$ cat src/rtl/mem_arbiter_pkg.sv
// Shared definitions for the two-requester memory arbiter.
package mem_arbiter_pkg;

   localparam int unsigned DW = 8;

   typedef enum logic {
      IDLE   = 1'b0,
      ACCESS = 1'b1
   } state_t;

endpackage

$ cat src/rtl/mem_arbiter.sv
// Round-robin arbiter granting two requesters single-cycle access to a
// combinational-read byte memory; one transaction per IDLE/ACCESS pair.
module mem_arbiter
   import mem_arbiter_pkg::*;
(
   input  logic          clk,
   input  logic          reset,

   input  logic          r0_valid,
   input  logic          r0_write,
   input  logic [DW-1:0] r0_addr,
   input  logic [DW-1:0] r0_wdata,
   output logic          r0_ready,
   output logic          r0_rsp_valid,
   output logic [DW-1:0] r0_rsp_rdata,

   input  logic          r1_valid,
   input  logic          r1_write,
   input  logic [DW-1:0] r1_addr,
   input  logic [DW-1:0] r1_wdata,
   output logic          r1_ready,
   output logic          r1_rsp_valid,
   output logic [DW-1:0] r1_rsp_rdata,

   output logic          mem_we,
   output logic [DW-1:0] mem_addr,
   output logic [DW-1:0] mem_wdata,
   input  logic [DW-1:0] mem_rdata
);

   state_t state, state_nxt;
   logic   last_grant;   // doubles as owner of the transaction in ACCESS
   logic   win;
   logic   hs;

   always_comb begin
      win = 1'b0;
      if (r0_valid && r1_valid)
         win = ~last_grant;
      else if (r1_valid)
         win = 1'b1;
   end

   always_comb begin
      state_nxt = state;
      r0_ready  = 1'b0;
      r1_ready  = 1'b0;
      hs        = 1'b0;
      case (state)
         IDLE: begin
            if (!reset) begin
               r0_ready = r0_valid && !win;
               r1_ready = r1_valid &&  win;
               hs       = r0_ready || r1_ready;
               if (hs)
                  state_nxt = ACCESS;
            end
         end
         ACCESS:  state_nxt = IDLE;
         default: state_nxt = IDLE;
      endcase
   end

   always_ff @(posedge clk) begin
      if (reset)
         state <= IDLE;
      else
         state <= state_nxt;
   end

   always_ff @(posedge clk) begin
      if (reset) begin
         last_grant   <= 1'b1;
         mem_we       <= 1'b0;
         mem_addr     <= '0;
         mem_wdata    <= '0;
         r0_rsp_valid <= 1'b0;
         r1_rsp_valid <= 1'b0;
         r0_rsp_rdata <= '0;
         r1_rsp_rdata <= '0;
      end else begin
         r0_rsp_valid <= 1'b0;
         r1_rsp_valid <= 1'b0;
         if (hs) begin
            last_grant <= win;
            mem_we     <= win ? r1_write : r0_write;
            mem_addr   <= win ? r1_addr  : r0_addr;
            mem_wdata  <= win ? r1_wdata : r0_wdata;
         end else if (state == ACCESS) begin
            // mem_we still carries the latched write flag here
            mem_we <= 1'b0;
            if (last_grant) begin
               r1_rsp_valid <= 1'b1;
               if (!mem_we)
                  r1_rsp_rdata <= mem_rdata;
            end else begin
               r0_rsp_valid <= 1'b1;
               if (!mem_we)
                  r0_rsp_rdata <= mem_rdata;
            end
         end
      end
   end

endmodule

$ cat config.mk
export PLATFORM = ihp-sg13g2
export DESIGN_NAME = mem_arbiter
export DESIGN_NICKNAME = d
export VERILOG_FILES = /design/src/rtl/mem_arbiter_pkg.sv /design/src/rtl/mem_arbiter.sv
export SDC_FILE = /design/constraint.sdc
export NUM_CORES = 1
export LEC_CHECK = 0
export BUFFER_PORTS_ARGS = -buffer_cell sg13g2_buf_1
export CAP_MARGIN = 20
export CORE_UTILIZATION = 50
export DETAILED_ROUTE_END_ITERATION = 6
export GPL_TIMING_DRIVEN = 0
export PLACE_DENSITY = 0.8
export REMOVE_ABC_BUFFERS = 1
export SLEW_MARGIN = 25
export SYNTH_ARGS = -nofsm -noshare
export SYNTH_HDL_FRONTEND = slang
export SYNTH_SLANG_ARGS = --single-unit
$ cat constraint.sdc
create_clock -name clk -period 1.6 [get_ports clk]
set_input_delay 0.08 -clock clk [delete_from_list [all_inputs] [get_ports clk]]
set_output_delay 0.08 -clock clk [all_outputs]
set_load 0.02 [all_outputs]
# After elaboration in Yosys (flattened, before gate mapping)

Cells that the tools add are included.
W data, S select, Z words.

Flip-flop bits (word level): 37
Logic and storage cells: 39

Mux-type cells: 17
Bitwise gates (word level): 4
Reduce and logical (&&, ||, !) cells: 9

Operators by type and width:

| cell                | count |
|---|---|
| $mux W8             | 2 |
| $mux W1             | 14 |
| $reduce_and A4 Y1   | 2 |
| $not A1 Y1          | 4 |
| $logic_and A1 B1 Y1 | 3 |
| $reduce_or A3 Y1    | 1 |
| $pmux W1 S2         | 1 |
| $reduce_bool A2 Y1  | 1 |
| $logic_not A1 Y1    | 1 |
| $logic_or A1 B1 Y1  | 1 |

# Logic depth before layout (Yosys ltp)

Word-level depth: 9
Depth in mapped cells: 7
Mapped depth without buffers: 4

# Worst setup path before layout

Ideal clock, no wire load.

Kind: flip-flop to output port
Start point: register last_grant
End point: output r0_ready
Data arrival time: 0.731 ns
Setup slack: 0.789 ns
Stages on the path, launching flop included: 6
Path buffers: 2
Cells stage by stage: dfrbpq_1 -> nand2_2 -> and2_1 -> buf_8 -> buf_8 -> nor2_1

Longest elaborated chain between the ends: 6

Ends and longest elaborated chain:

| element                  | RTL line          | source |
|---|---|---|
| start: declaration       | mem_arbiter.sv:32 | `logic last_grant;` |
| start signal: assignment | mem_arbiter.sv:85 | `last_grant <= win;` |
| $not A1 Y1 (no line)     | -                 |  |
| $mux W1                  | mem_arbiter.sv:38 | `if (r0_valid && r1_valid)` |
| $logic_not A1 Y1         | mem_arbiter.sv:52 | `r0_ready = r0_valid && !win;` |
| $logic_and A1 B1 Y1      | mem_arbiter.sv:52 |  |
| $mux W1                  | mem_arbiter.sv:51 | `if (!reset) begin` |
| $mux W1                  | mem_arbiter.sv:49 | `case (state)` |
| end: declaration         | mem_arbiter.sv:13 | `output logic r0_ready,` |

No other way between the ends.

# Final worst setup path

Same ends and word-level chain as after synthesis.

==> results by group <==
CTS
  • Hold buffer count at CTS: 0
  • Htree depth: 3
  • CTS sink cnt: 37
  • CTS tree: built
  • Clock Latency Late Sink: 220 ps
  • Setup Fix Bufs, Post-CTS: 0
  • PostCTS Resize Cnt: 0
  • Clk pin slew, worst setup/hold paths: 40 ps
  • CTS root buffer: buf_4
  • Number of buffers created by CTS: 9
  • Clock buffer depth: 2

Floorplanning
  • Starting density of the core: 51.8%
  • I/O Pins: 83
  • Rows: 21
  • Die area: between 10000 and 15000 sq um
  • Die Y: 117 microns
  • Chip width: 117 microns
  • Tapcell Cnt: 0
  • Placeable Area: between 6000 and 7000 sq um

Hold path
  • Worst Hold Launch: r0_addr[7]
  • Hold Path Cell Cnt: 3
  • Hold path endpoint: mem_addr[7]
  • Worst hold path type: in2reg

Timing
  • Max-fanout violation count: 0
  • RSZ-0062 raised after global routing: no
  • Fin Hold WS: 16.4 ps
  • Setup tns final: 0 ps
  • Final cycle utilization of the critical path: between 80% and 90%
  • Actual slew at the worst max-slew pin: 242 ps
  • Fin. max-slew vios: 0
  • Endpoints failing setup: 0
  • Clock skew: around 2.8 ps
  • Hold Vio Cnt, Final: 0
  • FMAX: 771 MHz
  • Rel. slew slack: around nine tenths
  • Post-route minimum period: 1300 ps

Routing
  • DRC viols: 0
  • DR WL/cell: 21.6 microns
  • Via-to-Cell Ratio: around 5.1
  • Starting DRC count in detailed routing: 79
  • 1st-pass router iterations: 5
  • DR vias: 1650
  • Final wirelength: 6950 microns
  • Post-DRT Antenna Nets: 0

Placed design
  • Gp weighted congestion: 0.555
  • Hpwl dp: 5900 microns
  • PortBufs: 82
  • Dpl cells: slightly above 300

Setup path
  • Reg2reg start: state
  • Worst EP arrival: 1220 ps
  • FF-to-FF End: mem_wdata[2]
  • Required @ worst endpoint: 1520 ps
  • Worst Setup Start Kind: flop
  • Crit Path Max Fanout: 8
  • Kind of critical path: reg2out
  • Nature of the critical path endpoint: output port
  • Reg-to-reg setup timing slack: about 430 ps
  • Worst reg2reg path depth: 7

Synth
  • Ys Warns: 1
  • Syn Area/Cell: 17.8 sq um
  • Register bit total from synthesis: 37
  • Register area share after synthesis: 54.0%
  • Synth Cell Area: about 3400 sq um
  • Synth Flop Type: dfrbpq_1
  • Netlist cell types: 23
  • Synth Instances: 189

Finish
  • Final std cells w/o fill: 322
  • N_diodes: 0
  • Ratio of cells with drive above 1 in the final layout: under 10%
  • Layout area overhead: 25.0%
  • Fillcell total: 343
  • Util after Layout: 64.8%
  • Final nets: 367

Flow run
  • Maxcap violations: 0

Outcome
  • Run status: finished clean

Global routing
  • Pin count of the biggest net entering global routing: 9
  • Total Routing Usage GR: 7.21%
  • Initial antenna violation count: 0
  • GR Overflow Total: 0
  • First-pass GRT wire length: 10600 microns
  • Vias in the first global route: 1683

Power
  • Leakage power: 161 nW
  • Power per standard cell area: 484 nW/um^2
  • Max VDD drop: approximately 13 mV
  • Total power draw: 2.03 mW
## flip-flops by register name, summed over array words and instances, names as in the netlist
name          flops
last_grant        1
r1_rsp_rdata      8
mem_addr          8
r0_rsp_rdata      8
mem_we            1
mem_wdata         8
state             1
r1_rsp_valid      1
r0_rsp_valid      1
## final cells by class
| type | count | area (sq um) | share of cell area (%) |
|---|---|---|---|
| clock inverters | 3 | 16.3 | 0.389 |
| repair buffers | 98 | 711 | 16.9 |
| tie cells | 37 | 269 | 6.40 |
| clock buffers | 9 | 131 | 3.11 |
| flip-flops and latches | 37 | 1810 | 43.2 |
| multi-input cells | 135 | 1240 | 29.6 |
| inverters | 3 | 16.3 | 0.389 |
## worst max-delay path, stage by stage, from the launching register on
cell	delay, ps
dfrbpq_1	260
nand2_2	90
and2_1	90
buf_1	110
buf_1	210
nor2_1	100
buf_1	130
## per-stage QoR
stage | worst slack (ps) | cell area, sq um
after global placement | 110 | 3940
after floorplan | 651 | 3340
final | 303 | 4200
after global routing | 207 | 4200
after CTS | 292 | 4200
after detailed placement | 121 | 4050
## worst max path at each step
stage,end,cells after the start,startpoint
after floorplan,r0_ready,3,state
after global placement,mem_wdata[6],5,reset
after detailed placement,mem_wdata[2],10,reset
after CTS,r0_ready,6,last_grant
after global routing,r0_ready,6,last_grant
final,r0_ready,6,last_grant
## cell usage in the layout (no fill, tap or decap)
cell type and count:
buf_4 9, nor3_1 2, a21oi_2 11, nor2b_2 1, nand2b_2 1, and2_1 5, nor2_1 2, tiehi 37
nor2b_1 1, o21ai_1 1, inv_1 6, a22oi_1 18, a21oi_1 21, nand2b_1 17, buf_1 98, nand2_1 49
nand2_2 4, dfrbpq_1 37, nor2_2 1, nand3_1 1
## per-layer routing
metal	up-vias	wire [microns]	track usage [%]
Metal1	894	-	-
Metal2	712	3430	17.7
Metal3	44	3350	11.9
Metal4	0	162	0
Metal5	-	0	0
## cells by family (layout without fill, tap and decap cells)
family,after synthesis,in the layout,share of synthesized area [%]
flip-flops,37,37,54.0
buffers and inverters,16,113,8.81
other,1,37,0.216
AO/OA/AOI/OAI,51,51,16.5
AND/OR/NAND/NOR,84,84,20.5
## synthesized netlist by cell type, types with 2 or more instances
library cell,number,share of area [%]
nor3_1,2,0.54
buf_1,2,0.43
nand2_2,4,1.3
dfrbpq_1,37,54
buf_16,2,2.7
nand2_1,49,11
nor2_1,2,0.43
and2_1,5,1.4
buf_8,6,4.2
inv_1,3,0.49
a21oi_2,11,4.8
buf_2,2,0.54
a22oi_1,18,5.8
nand2b_1,17,4.6
a21oi_1,21,5.7
## report_power, final
group / total [mW] / switching [mW] / internal [mW]
logic: 0.257 / 0.164 / 0.0933
clock network: 0.414 / 0.203 / 0.211
registers: 1.36 / 0.0247 / 1.34
(Power assumes the default switching activity.)
